[src/rtl/led_seq_pkg.sv]
// Shared types and constants for the LED pattern sequencer.
// Holds the mode and FSM enums, LED pattern constants and the step-index type.
package led_seq_pkg;

    typedef enum logic [1:0] {
        MODE_FILL   = 2'd0,
        MODE_CHASE  = 2'd1,
        MODE_BLINK  = 2'd2,
        MODE_BOUNCE = 2'd3
    } mode_e;

    typedef enum logic [1:0] {
        ST_IDLE  = 2'd0,
        ST_RUN   = 2'd1,
        ST_PAUSE = 2'd2
    } state_e;

    localparam int LED_W = 8;
    typedef logic [LED_W-1:0] led_t;

    localparam led_t LED_BLANK = 8'h00;
    localparam led_t LED_FULL  = 8'hFF;

    // Steps already taken in the current pattern cycle; BOUNCE needs up to 14.
    localparam int IDX_W = 4;
    typedef logic [IDX_W-1:0] idx_t;

endpackage

[src/rtl/led_tick_prescaler.sv]
// Step-rate prescaler: counts 0..TICK_DIV-1 while enabled and holds its count while disabled.
// o_step is combinational and high during the last count, so a step lands on the wrapping edge.
module led_tick_prescaler #(
    parameter int TICK_DIV = 4
) (
    input  logic clk,
    input  logic reset,
    input  logic i_en,
    input  logic i_clr,
    output logic o_step
);

    localparam int CNT_W = $clog2(TICK_DIV);
    localparam logic [CNT_W-1:0] CNT_LAST = CNT_W'(TICK_DIV - 1);

    logic [CNT_W-1:0] r_cnt;

    assign o_step = i_en && (r_cnt == CNT_LAST);

    always_ff @(posedge clk or posedge reset) begin
        if (reset) begin
            r_cnt <= '0;
        end else if (i_clr) begin
            r_cnt <= '0;
        end else if (i_en) begin
            r_cnt <= (r_cnt == CNT_LAST) ? '0 : r_cnt + 1'b1;
        end
    end

endmodule

[src/rtl/led_pattern_sequencer.sv]
// LED pattern sequencer: FILL/CHASE/BLINK/BOUNCE with a one-slot mode handshake; all outputs registered.
// BOUNCE is built only with LED_SEQ_BOUNCE_EN; otherwise mode 3 is captured as CHASE.
module led_pattern_sequencer
    import led_seq_pkg::*;
#(
    parameter int TICK_DIV = 4,
    parameter int WIDTH    = 8
) (
    input  logic             clk,
    input  logic             reset,
    input  logic             run_en,
    input  logic             pause,
    input  logic             mode_req,
    input  logic [1:0]       mode_sel,
    output logic             mode_ack,
    output logic [WIDTH-1:0] led,
    output logic [1:0]       mode_cur,
    output logic             cycle_done
);

    state_e r_state;
    mode_e  r_mode;
    mode_e  r_pend_mode;
    logic   r_pend_vld;
    led_t   r_led;
    idx_t   r_idx;
    logic   r_mode_ack;
    logic   r_cycle_done;

    logic   w_step;
    mode_e  w_sel_mode;
    led_t   w_nxt_led;
    idx_t   w_nxt_idx;
    logic   w_nxt_done;

    // Pause freezes the prescaler on the same edge it is seen, not one cycle later.
    led_tick_prescaler #(.TICK_DIV(TICK_DIV)) u_prescaler (
        .clk    (clk),
        .reset  (reset),
        .i_en   ((r_state == ST_RUN) && run_en && !pause),
        .i_clr  ((r_state == ST_IDLE) || !run_en),
        .o_step (w_step)
    );

`ifdef LED_SEQ_BOUNCE_EN
    assign w_sel_mode = mode_e'(mode_sel);
`else
    assign w_sel_mode = (mode_sel == 2'd3) ? MODE_CHASE : mode_e'(mode_sel);
`endif

    always_comb begin
        w_nxt_led  = LED_BLANK;
        w_nxt_idx  = '0;
        w_nxt_done = 1'b0;
        case (r_mode)
            MODE_FILL: begin
                if (r_idx == 4'd8) begin
                    w_nxt_done = 1'b1;
                end else begin
                    w_nxt_led = (led_t'(2) << r_idx) - led_t'(1);
                    w_nxt_idx = r_idx + 4'd1;
                end
            end
            MODE_CHASE: begin
                if (r_idx == 4'd8) begin
                    w_nxt_led  = led_t'(1);
                    w_nxt_idx  = 4'd1;
                    w_nxt_done = 1'b1;
                end else begin
                    w_nxt_led = led_t'(1) << r_idx;
                    w_nxt_idx = r_idx + 4'd1;
                end
            end
            MODE_BLINK: begin
                if (r_idx == 4'd1) begin
                    w_nxt_done = 1'b1;
                end else begin
                    w_nxt_led = LED_FULL;
                    w_nxt_idx = 4'd1;
                end
            end
`ifdef LED_SEQ_BOUNCE_EN
            MODE_BOUNCE: begin
                if (r_idx == 4'd14) begin
                    w_nxt_led  = led_t'(1);
                    w_nxt_idx  = 4'd1;
                    w_nxt_done = 1'b1;
                end else if (r_idx < 4'd8) begin
                    w_nxt_led = led_t'(1) << r_idx;
                    w_nxt_idx = r_idx + 4'd1;
                end else begin
                    w_nxt_led = led_t'(1) << (4'd14 - r_idx);
                    w_nxt_idx = r_idx + 4'd1;
                end
            end
`endif
            default: ;
        endcase
    end

    always_ff @(posedge clk or posedge reset) begin
        if (reset) begin
            r_state      <= ST_IDLE;
            r_mode       <= MODE_FILL;
            r_pend_mode  <= MODE_FILL;
            r_pend_vld   <= 1'b0;
            r_led        <= LED_BLANK;
            r_idx        <= '0;
            r_mode_ack   <= 1'b0;
            r_cycle_done <= 1'b0;
        end else begin
            r_mode_ack   <= 1'b0;
            r_cycle_done <= 1'b0;

            // Capture only reads the registered slot, so a capture on a completing step waits a full cycle.
            if (mode_req && !r_pend_vld) begin
                r_pend_vld  <= 1'b1;
                r_pend_mode <= w_sel_mode;
                r_mode_ack  <= 1'b1;
            end

            if (!run_en) begin
                r_state <= ST_IDLE;
                r_led   <= LED_BLANK;
                r_idx   <= '0;
            end else begin
                case (r_state)
                    ST_IDLE: r_state <= ST_RUN;
                    ST_RUN: begin
                        if (pause) begin
                            r_state <= ST_PAUSE;
                        end
                        if (w_step) begin
                            r_cycle_done <= w_nxt_done;
                            if (w_nxt_done && r_pend_vld) begin
                                r_led      <= LED_BLANK;
                                r_idx      <= '0;
                                r_mode     <= r_pend_mode;
                                r_pend_vld <= 1'b0;
                            end else begin
                                r_led <= w_nxt_led;
                                r_idx <= w_nxt_idx;
                            end
                        end
                    end
                    ST_PAUSE: if (!pause) r_state <= ST_RUN;
                    default:  r_state <= ST_IDLE;
                endcase
            end

            if (r_pend_vld && (r_state != ST_RUN)) begin
                r_mode     <= r_pend_mode;
                r_pend_vld <= 1'b0;
                if (r_state == ST_PAUSE) begin
                    r_led <= LED_BLANK;
                    r_idx <= '0;
                end
            end
        end
    end

    assign led        = r_led;
    assign mode_cur   = r_mode;
    assign mode_ack   = r_mode_ack;
    assign cycle_done = r_cycle_done;

endmodule
[config.mk]
export PLATFORM = ihp-sg13g2
export DESIGN_NAME = led_pattern_sequencer
export DESIGN_NICKNAME = d
export VERILOG_FILES = /design/src/rtl/led_seq_pkg.sv /design/src/rtl/led_tick_prescaler.sv /design/src/rtl/led_pattern_sequencer.sv
export SDC_FILE = /design/constraint.sdc
export NUM_CORES = 1
export LEC_CHECK = 0
export BUFFER_PORTS_ARGS = -buffer_cell sg13g2_buf_2
export CAP_MARGIN = 20
export CELL_PAD_IN_SITES_DETAIL_PLACEMENT = 1
export CELL_PAD_IN_SITES_GLOBAL_PLACEMENT = 2
export CORE_MARGIN = 20
export CORE_UTILIZATION = 40
export DETAILED_ROUTE_END_ITERATION = 16
export PLACE_DENSITY_LB_ADDON = 0.2
export RECOVER_POWER = 50
export SYNTH_ARGS = -nofsm -noshare
export SYNTH_HDL_FRONTEND = slang
export SYNTH_SLANG_ARGS = --single-unit
[constraint.sdc]
create_clock -name clk -period 3 [get_ports clk]
set_clock_uncertainty 0.1 [all_clocks]
set_input_delay 0.3 -clock clk [delete_from_list [all_inputs] [get_ports clk]]
set_output_delay 0.3 -clock clk [all_outputs]
set_load 0.01 [all_outputs]
==> out/summary.txt, run 1 <==
FF-to-FF setup slack: 1.67 ns
combinational group share of total power: 18.2%
final WL: 5070 um
Final HPWL DP: 3920 um
Reg2Reg Depth: 5
CTS tree: done
Num CTS Buffers: 5
Crit Path Max Fanout: 8
worst-margin pin slew: 0.285 ns
DRT iter0 DRCs: 91
Initial Utilization: 42.1%
global-route wire length before repair: 8300 um
Hold Path Class: input port to register
Max Freq: 751 MHz
sequential power share: 63.5%
Yosys top cell area share: 44.7%
minimum clock period: 1.33 ns
critical path type: register to register
endpoints failing hold: 0
synth top area cells: dfrbpq_1 45%, o21ai_1 10%, a21oi_1 8.3%
final non-filler cell total: 197
WHS: 0.179 ns
Setup crit start kind: register
reg-to-reg endpoint: led[6]
Num Clock Sinks: 23
Pwr Density: 268 nW/um^2
n_taps: 0
LEAKAGE: 193 nW
Max clock buf depth: 2
setup tns final: 0 ns
vias in the first global route: 1324
Ys Warns: 1
routed via count: 1328
Worst R2R Start: r_state[1]
cts hold-fix bufs: 0
I/O Buffers: 18
Final Setup Violations: 0
setup bufs post-CTS: 0
clk slew on worst S/H paths: 0.05 ns
Peak VDD IR: 1.83 mV
Die W: 119 um
Max-slew headroom: 88.6%
maxcap violations: 0
Post-route DRC: 0
H-tree depth: 2
Metal3 wire length: 2230 um
# diodes: 0
Slew Viols, Final: 0
max-fanout violation count: 0
fin crit share: 44.4%
Clock Tree Root: buf_4
Area Overhead vs Synth: 7.12%
gpl congestion: 0.481
1st-pass router iterations: 4
dpl cells: 191
Yosys top cell by area: dfrbpq_1
worst path required time: 2.98 ns
WP data arrival: 1.31 ns
sequential-to-total area share from yosys stat: 44.7%
Cell Rows: 20
flops & latches, synth: 23
Tot GR Track Use: 5.24%
post-synth cell types: 28
Routed Antenna Nets: 0
P_sw: 0.166 mW
Internal: 0.557 mW
crit end category: register
IO Pins: 19
Via-to-Cell Ratio: 6.74
Synth Cell Area: 2520 um^2
Switching Fraction: 23.0%
Syn Inst Count: 169
Die Ht: 119 um
core area: 5990 um^2
share of cells above drive strength 1: 8.63%
Worst Setup EP: led[6]
crit path launch: r_state[1]
area of the die: 14300 um^2
Resized Gates After CTS: 0
total gr overflow: 0
pin count of the biggest net entering global routing: 9
Routed wire per std cell: 25.7 um
RSZ-0062 raised after global routing: false
Clk network pwr share: 18.3%
Routed Metal4 length: 114 um
Worst-Skew Late Latency: 0.20 ns
synthesized area per cell: 14.9 um^2
Layout Nets: 205
initial antenna violation count: 0
Metal2 WL: 2720 um
fin util: 45.1%
Syn Nets: 176
status: finished clean
flip-flops by register name, summed over array words and instances (netlist names):
signal,cells
r_pend_vld,1
r_idx,4
r_state,2
led,8
u_prescaler.r_cnt,2
cycle_done,1
mode_cur,2
mode_ack,1
r_pend_mode,2
metrics by stage:
| step | total power, mW | instance area [um^2] | setup WS (ns) |
|---|---|---|---|
| 3_3_place_gp | 0.595 | 2650 | 1.67 |
| 6_report | 0.723 | 2700 | 1.67 |
| 2_1_floorplan | 0.555 | 2520 | 1.91 |
| 4_1_cts | 0.727 | 2730 | 1.67 |
| 3_5_place_dp | 0.597 | 2650 | 1.62 |
| 5_1_grt | 0.754 | 2700 | 1.53 |
layer usage:
| metal | up-vias | share of wire (%) | track usage (%) |
|---|---|---|---|
| Metal4 | 0 | 2.3 | 0 |
| Metal3 | 27 | 44 | 7.62 |
| Metal1 | 672 | - | - |
| Metal5 | - | 0 | 0 |
| Metal2 | 629 | 54 | 14.2 |
Yosys cell counts, drive strengths merged:
cell type	n
nor2	9
nand3	8
a22oi	7
inv	9
and3	1
nor3	5
a21o	1
o21ai	29
nor4	1
dfrbpq	23
or2	4
and2	4
nand3b	4
nand4	4
nand2	8
nor2b	10
nand2b	8
a21oi	23
buf	9
mux2	2
cells in the final DEF, fill, tap and decap left out, types with 2 or more instances in the layout:
master | Yosys | routed
inv_1 | 9 | 10
buf_1 | 2 | 23
nand2_1 | 8 | 8
dfrbpq_1 | 23 | 23
and2_1 | 4 | 4
a21oi_1 | 23 | 23
buf_2 | 2 | 8
nand2b_1 | 7 | 8
nand3_1 | 8 | 8
a22oi_1 | 7 | 7
nor3_1 | 4 | 4
nor2b_1 | 9 | 9
buf_4 | 2 | 5
or2_1 | 3 | 3
nor2_1 | 8 | 8
mux2_1 | 2 | 2
nand3b_1 | 4 | 4
o21ai_1 | 29 | 29
nand4_1 | 4 | 4
worst min path at each step:
stage,start,to,slack [ns],depth (start not counted)
floorplan,r_pend_mode[1],r_pend_mode[1],0.16,2
global placement,r_pend_mode[1],r_pend_mode[1],0.18,2
detailed placement,led[6],led[6],0.18,2
CTS,mode_sel[1],r_pend_mode[1],0.18,3
global route,mode_sel[1],r_pend_mode[1],0.18,3
finish,mode_sel[1],r_pend_mode[1],0.18,3
final cells by class:
class                   count  area (um^2)
fillers                   450         3290
multi-input cells         128         1210
flip-flops and latches     23         1130
repair buffers             31          240
clock buffers               5         72.6
inverters                   9         49.0
clock inverters             1         5.44
critical path, cell delays in order, from the launching register on:
cell	delay, ns
dfrbpq_1	0.24
nand2b_1	0.26
nor3_2	0.20
buf_1	0.21
nand3_1	0.12
o21ai_1	0.08
power groups by stage:
stage,Combinational [mW],Clock (mW),Sequential [mW]
finish,0.131,0.132,0.460
global route,0.145,0.145,0.463
CTS,0.132,0.135,0.460
detailed placement,0.131,0,0.466
global placement,0.129,0,0.466
floorplan,0.0943,0,0.460
logic make-up (layout without fill, tap and decap cells):
group / after synthesis / count (layout) / share of synthesized area (%)
and+or+nand+nor: 66 / 66 / 24.5
AOI/OAI and AO/OA: 60 / 60 / 22.2
DFF: 23 / 23 / 44.7
buffers and inverters: 18 / 46 / 7.19
muxes: 2 / 2 / 1.44
No activity file was read; power rests on OpenSTA's default activity.
==> inputs of run 2 (changes only) <==
--- a/config.mk
+++ b/config.mk
@@ -5,12 +5,13 @@
 export SDC_FILE = /design/constraint.sdc
 export NUM_CORES = 1
 export LEC_CHECK = 0
+export ABC_AREA = 1
 export BUFFER_PORTS_ARGS = -buffer_cell sg13g2_buf_2
 export CAP_MARGIN = 20
 export CELL_PAD_IN_SITES_DETAIL_PLACEMENT = 1
 export CELL_PAD_IN_SITES_GLOBAL_PLACEMENT = 2
 export CORE_MARGIN = 20
-export CORE_UTILIZATION = 40
+export CORE_UTILIZATION = 36
 export DETAILED_ROUTE_END_ITERATION = 16
 export PLACE_DENSITY_LB_ADDON = 0.2
 export RECOVER_POWER = 50
==> constraint.sdc (replaced) <==
create_clock -name clk -period 1.39 [get_ports clk]
set_clock_uncertainty 0.1 [all_clocks]
set_input_delay 0.139 -clock clk [delete_from_list [all_inputs] [get_ports clk]]
set_output_delay 0.139 -clock clk [all_outputs]
set_load 0.01 [all_outputs]
==> run 2 against run 1 <==
Clock-buffer cell count did not move; synthesized cell count fell by 11%; first-iteration DRC count rose by 51%; non-clock buffer count fell by 1; wire length fell by 11%; flip-flop and latch count did not move; register-to-register slack got worse by 1.6 ns; fmax rose by 4.5%; critical endpoint is now led[2].
==> out/summary.txt, run 2 <==
crit end category: register (unchanged)
WP data arrival: 1.24 ns (was 1.31 ns)
Syn Inst Count: 151 (was 169)
endpoints failing hold: 0 (unchanged)
LEAKAGE: 182 nW (was 193 nW)
worst slack at placement: 0.0936 ns (was 1.62 ns)
Yosys top cell by area: dfrbpq_1 (unchanged)
commonest non-fill, non-tap cell in the layout: nand2_1 (was o21ai_1)
H-tree depth: 2 (unchanged)
worst-margin pin slew: 0.233 ns (was 0.285 ns)
Final Setup Violations: 0 (unchanged)
area of the die: 13800 um^2 (was 14300 um^2)
Routed Antenna Nets: 0 (unchanged)
Layout Nets: 194 (was 205)
Setup crit start kind: register (unchanged)
Internal: 1.16 mW (was 0.557 mW)
sequential-to-total area share from yosys stat: 51.9% (was 44.7%)
Slew Viols, Final: 0 (unchanged)
dpl cells: 179 (was 191)
post-synth cell types: 21 (was 28)
Metal2 WL: 2590 um (was 2720 um)
Reg2Reg Depth: 8 (was 5)
Peak VDD IR: 7.54 mV (was 1.83 mV)
Metal3 wire length: 1840 um (was 2230 um)
top sig layer: Metal4 (unchanged)
number of flip-flops in the largest register: 8 (unchanged)
Max-slew headroom: 90.7% (was 88.6%)
Tot GR Track Use: 4.97% (was 5.24%)
worst path required time: 1.35 ns (was 2.98 ns)
Final HPWL DP: 3680 um (was 3920 um)
sequential power share: 66.3% (was 63.5%)
P_sw: 0.322 mW (was 0.166 mW)
Crit Path Max Fanout: 7 (was 8)
WHS: 0.0214 ns (was 0.179 ns)
setup bufs post-CTS: 0 (unchanged)
Syn Nets: 158 (was 176)
Worst-Skew Late Latency: 0.19 ns (was 0.20 ns)
Routed wire per std cell: 24.4 um (was 25.7 um)
Max Freq: 785 MHz (was 751 MHz)
n_taps: 0 (unchanged)
1st-pass router iterations: 4 (unchanged)
initial antenna violation count: 0 (unchanged)
final non-filler cell total: 186 (was 197)
Post-route DRC: 0 (unchanged)
critical path type: register to register (unchanged)
Die Ht: 118 um (was 119 um)
maxcap violations: 0 (unchanged)
vias in the first global route: 1206 (was 1324)
setup tns final: 0 ns (unchanged)
fin worst setup slack: 0.116 ns (was 1.67 ns)
Max clock buf depth: 2 (unchanged)
Cell Rows: 19 (was 20)
synth top area cells: dfrbpq_1 52%, nand2_1 9.0%, o21ai_1 6.7% (was dfrbpq_1 45%, o21ai_1 10%, a21oi_1 8.3%)
Synth Cell Area: 2170 um^2 (was 2520 um^2)
Hold Path Class: input port to register (unchanged)
most frequent cells in the layout: 27 x nand2_1, 22 x dfrbpq_1, 21 x inv_1 (was 29 x o21ai_1, 23 x a21oi_1, 23 x dfrbpq_1, 23 x buf_1, 10 x inv_1)
Post-synth top cells: 27 x nand2_1, 23 x dfrbpq_1, 20 x inv_1 (was 29 x o21ai_1, 23 x a21oi_1, 23 x dfrbpq_1)
Hold Path Depth: 3 (unchanged)
Clk network pwr share: 18.9% (was 18.3%)
ys flop type: dfrbpq_1 (unchanged)
total gr overflow: 0 (unchanged)
RSZ-0062 raised after global routing: false (unchanged)
pin count of the biggest net entering global routing: 9 (unchanged)
Num Clock Sinks: 23 (unchanged)
# diodes: 0 (unchanged)
clk slew on worst S/H paths: 0.04 ns (was 0.05 ns)
IO Pins: 19 (unchanged)
global-route wire length before repair: 7640 um (was 8300 um)
combinational group share of total power: 14.9% (was 18.2%)
Via-to-Cell Ratio: 5.99 (was 6.74)
gpl congestion: 0.494 (was 0.481)
synthesized area per cell: 14.4 um^2 (was 14.9 um^2)
Num CTS Buffers: 5 (unchanged)
final WL: 4530 um (was 5070 um)
fin crit share: 91.6% (was 44.4%)
share of cells above drive strength 1: 16.7% (was 8.63%)
final-layout fill cell count: 406 (was 450)
minimum clock period: 1.27 ns (was 1.33 ns)
CTS tree: done (unchanged)
Area Overhead vs Synth: 15.5% (was 7.12%)
routed via count: 1114 (was 1328)
DRT iter0 DRCs: 137 (was 91)
most frequent cell after synthesis: nand2_1 (was o21ai_1)
Initial Utilization: 39.1% (was 42.1%)
Ys Warns: 1 (unchanged)
Pwr Density: 593 nW/um^2 (was 268 nW/um^2)
status: finished clean (unchanged)
Clock Tree Root: buf_4 (unchanged)
Die W: 118 um (was 119 um)
I/O Buffers: 18 (unchanged)
Routed Metal4 length: 104 um (was 114 um)
core area: 5550 um^2 (was 5990 um^2)
flops & latches, synth: 23 (unchanged)
Switching Fraction: 21.7% (was 23.0%)
max-fanout violation count: 0 (unchanged)
Yosys top cell area share: 51.9% (was 44.7%)
==> run 2: stage by stage <==
| stage | cell area, um^2 | utilization, % | total power, mW |
|---|---|---|---|
| after detailed placement | 2400 | 43.3 | 1.21 |
| after global placement | 2400 | 43.3 | 1.21 |
| after global routing | 2510 | 45.1 | 1.56 |
| after CTS | 2500 | 45.0 | 1.50 |
| final | 2510 | 45.1 | 1.49 |
| after floorplan | 2170 | - | 1.13 |
==> run 2: power groups by stage <==
stage	sequential (mW)	clock (mW)	combinational (mW)
finish	0.985	0.281	0.221
global route	0.992	0.316	0.254
CTS	0.986	0.292	0.220
detailed placement	0.998	0	0.216
global placement	0.996	0	0.211
floorplan	0.998	0	0.130
==> run 2: final timing paths <==
| check | end | startpoint | slack (ns) |
|---|---|---|---|
| worst max register to register | led[2] | r_state[0] | 0.12 |
| worst max-delay path | led[2] | r_state[0] | 0.12 |
| worst min-delay path | r_state[1] | pause | 0.02 |
| worst min register to register | r_pend_mode[0] | r_pend_mode[0] | 0.20 |
| min in group asynchronous | r_idx[3] | reset | 0.30 |
| max in group asynchronous | led[2] | reset | 0.84 |
==> run 2: metal layers <==
metal   track usage (%)  vias to the layer above
Metal3             7.42                       22
Metal4            0.137                        0
Metal1                -                      588
Metal2             13.0                      504
Metal5                0                        -
==> run 2: final cells by class <==
class	instances	area (um^2)	share of cell area, %
Inverter	22	127	5.07
Multi-Input combinational cell	105	918	36.6
Sequential cell	23	1130	45.0
Clock inverter	1	5.44	0.217
Clock buffer	5	72.6	2.90
Timing Repair Buffer	30	254	10.1
==> run 2: cell families after synthesis <==
group / after synthesis / synth area share [%]
AOI/OAI and AO/OA: 33 / 14.2
buffers and inverters: 23 / 6.27
and+or+nand+nor: 72 / 27.6
DFF: 23 / 51.9
==> run 2: what timing repair did <==
item	4_1_cts	5_1_grt
setup endpoints to repair	0	9
endpoints found under the hold margin	1	0
hold buffers	1	0
gates resized for setup	0	4
==> run 2: worst max-delay path, stage by stage, from the launching register on <==
cell,delay (ns)
dfrbpq_1,0.21
inv_2,0.05
nor2_2,0.07
nand3_1,0.12
nor2_2,0.13
buf_1,0.17
buf_2,0.15
o21ai_1,0.07
nor2_1,0.08
==> inputs of run 3 (changes only) <==
--- a/config.mk
+++ b/config.mk
@@ -5,13 +5,12 @@
 export SDC_FILE = /design/constraint.sdc
 export NUM_CORES = 1
 export LEC_CHECK = 0
-export ABC_AREA = 1
 export BUFFER_PORTS_ARGS = -buffer_cell sg13g2_buf_2
 export CAP_MARGIN = 20
 export CELL_PAD_IN_SITES_DETAIL_PLACEMENT = 1
 export CELL_PAD_IN_SITES_GLOBAL_PLACEMENT = 2
 export CORE_MARGIN = 20
-export CORE_UTILIZATION = 36
+export CORE_UTILIZATION = 37
 export DETAILED_ROUTE_END_ITERATION = 16
 export PLACE_DENSITY_LB_ADDON = 0.2
 export RECOVER_POWER = 50
==> run 3 against run 2 <==
Design area increased by 9.5%; die area grew 8.5%; clock-buffer cell count is the same.
==> out/summary.txt, run 3 (synthesis results as in run 1) <==
crit end category: register (unchanged)
DRT iter0 DRCs: 41 (was 137)
routed via count: 1275 (was 1114)
CP max stage cell: dfrbpq_1 (unchanged)
status: finished clean (unchanged)
initial antenna violation count: 0 (unchanged)
Hold Path Depth: 3 (unchanged)
Worst-Skew Late Latency: 0.19 ns (about the same)
Area Overhead vs Synth: 8.78% (was 15.5%)
area of the die: 15000 um^2 (was 13800 um^2)
WHS: 0.0248 ns (was 0.0214 ns)
I/O Buffers: 18 (unchanged)
Die W: 123 um (was 118 um)
share of cells above drive strength 1: 10.9% (was 16.7%)
vias in the first global route: 1334 (was 1206)
minimum clock period: 1.22 ns (was 1.27 ns)
Tot GR Track Use: 4.95% (was 4.97%)
commonest non-fill, non-tap cell in the layout: o21ai_1 (was nand2_1)
max-fanout violation count: 0 (unchanged)
Crit path top cell by count: o21ai_1 (was nor2_2)
Routed Metal4 length: 70 um (was 104 um)
1st-pass router iterations: 4 (unchanged)
final WL: 5290 um (was 4530 um)
Routed wire per std cell: 26.3 um (was 24.4 um)
hold_sp: mode_sel[1] (was pause)
Resized Gates After CTS: 0 (unchanged)
maxcap violations: 0 (unchanged)
IO Pins: 19 (unchanged)
global-route wire length before repair: 8500 um (was 7640 um)
Metal3 wire length: 2100 um (was 1840 um)
Final Setup Violations: 0 (unchanged)
Worst R2R Start: r_idx[0] (was r_state[0])
reg-to-reg endpoint: r_idx[0] (was led[2])
Max-slew headroom: 88.1% (was 90.7%)
Peak VDD IR: 2.84 mV (was 7.54 mV)
Slew Viols, Final: 0 (unchanged)
Setup crit start kind: register (unchanged)
endpoints failing hold: 0 (unchanged)
worst-margin pin slew: 0.298 ns (was 0.233 ns)
fin crit share: 87.9% (was 91.6%)
Via-to-Cell Ratio: 6.34 (was 5.99)
gpl congestion: 0.493 (was 0.494)
worst-path cell chain: nor2b_2 > a22oi_1 > o21ai_1 > o21ai_1 (was inv_2 > nor2_2 > nand3_1 > nor2_2 > buf_1 > buf_2 > o21ai_1 > nor2_1)
Die Ht: 123 um (was 118 um)
crit path launch: r_idx[0] (was r_state[0])
Max clock buf depth: 2 (unchanged)
clk slew on worst S/H paths: 0.05 ns (was 0.04 ns)
Reg2Reg Depth: 4 (was 8)
setup tns final: 0 ns (unchanged)
Crit Path Max Fanout: 7 (unchanged)
number of flip-flops in the largest register: 8 (unchanged)
H-tree depth: 2 (unchanged)
Routed Antenna Nets: 0 (unchanged)
core area: 6520 um^2 (was 5550 um^2)
LEAKAGE: 225 nW (was 182 nW)
cts hold-fix bufs: 0 (was 1)
Cell Rows: 21 (was 19)
Pwr Density: 574 nW/um^2 (was 593 nW/um^2)
Hold Path Class: input port to register (unchanged)
pin count of the biggest net entering global routing: 9 (unchanged)
power consumption: 1.57 mW (was 1.49 mW)
setup bufs post-CTS: 0 (unchanged)
WP data arrival: 1.20 ns (was 1.24 ns)
Clock Tree Root: buf_4 (unchanged)
Max Freq: 819 MHz (was 785 MHz)
n_taps: 0 (unchanged)
FF-to-FF setup slack: 0.17 ns (was 0.12 ns)
Num Clock Sinks: 23 (unchanged)
# diodes: 0 (unchanged)
most frequent cells in the layout: 29 x o21ai_1, 23 x a21oi_1, 23 x dfrbpq_1, 23 x buf_1, 12 x buf_2 (was 27 x nand2_1, 22 x dfrbpq_1, 21 x inv_1)
CTS tree: done (unchanged)
Layout Nets: 209 (was 194)
Num CTS Buffers: 5 (unchanged)
RSZ-0062 raised after global routing: false (unchanged)
largest stage delay on the critical path: 0.25 ns (was 0.21 ns)
Metal2 WL: 3120 um (was 2590 um)
critical path type: register to register (unchanged)
worst min-delay path endpoint: r_pend_mode[1] (was r_state[1])
Post-route DRC: 0 (unchanged)
Initial Utilization: 38.7% (was 39.1%)
total gr overflow: 0 (unchanged)
worst path required time: 1.37 ns (was 1.35 ns)
Final HPWL DP: 4210 um (was 3680 um)
run 3: cell count changes in the layout (fill, tap and decap cells not counted), sizes merged, moves of 4 or more:
cell	change
a21oi	+9
a22oi	+5
buf	+6
inv	-13
nand2	-22
nand2b	+8
nand4	+4
nor2	-9
nor2b	+6
o21ai	+13
run 3: per-layer routing:
| metal | track usage (%) | share of wire [%] | vias up |
|---|---|---|---|
| Metal1 | - | - | 679 |
| Metal2 | 13.4 | 59 | 587 |
| Metal3 | 7.11 | 40 | 9 |
| Metal4 | 0.0927 | 1.3 | 0 |
| Metal5 | 0 | 0 | - |
run 3: final cells by class:
cell class / instances / area (um^2)
Multi-Input combinational cell: 128 / 1210
Inverter: 9 / 49.0
Sequential cell: 23 / 1130
Timing Repair Buffer: 35 / 276
Clock inverter: 1 / 5.44
Clock buffer: 5 / 72.6
Fill cell: 487 / 3770
run 3: worst max-delay path by stage:
stage / cells after the start / slack (ns) / to
6_report: 4 / 0.17 / r_idx[0]
5_1_grt: 5 / 0.01 / led[5]
4_1_cts: 5 / 0.15 / led[5]
3_5_place_dp: 6 / 0.17 / r_idx[3]
3_3_place_gp: 5 / 0.20 / r_idx[3]
2_1_floorplan: 5 / 0.37 / r_idx[2]
run 3: power breakdown:
group	switching [mW]	internal (mW)	total (mW)
logic	0.181	0.121	0.303
clock network	0.151	0.135	0.286
registers	0.0319	0.954	0.986
run 3: worst max-delay path, delay by kind of cell, from the launching register on:
kind	cells	cell delay, ns
AND/OR/NAND/NOR	1	0.21
flip-flops	1	0.25
AO/OA/AOI/OAI	3	0.54
run 3: per-stage QoR:
step	cell area, um^2	util (%)	worst slack [ns]	cells
2_1_floorplan	2520	-	0.372	169
3_3_place_gp	2680	41.1	0.197	195
3_5_place_dp	2680	41.1	0.166	195
4_1_cts	2750	42.3	0.152	201
5_1_grt	2740	42.1	0.0131	201
6_report	2740	42.1	0.168	201
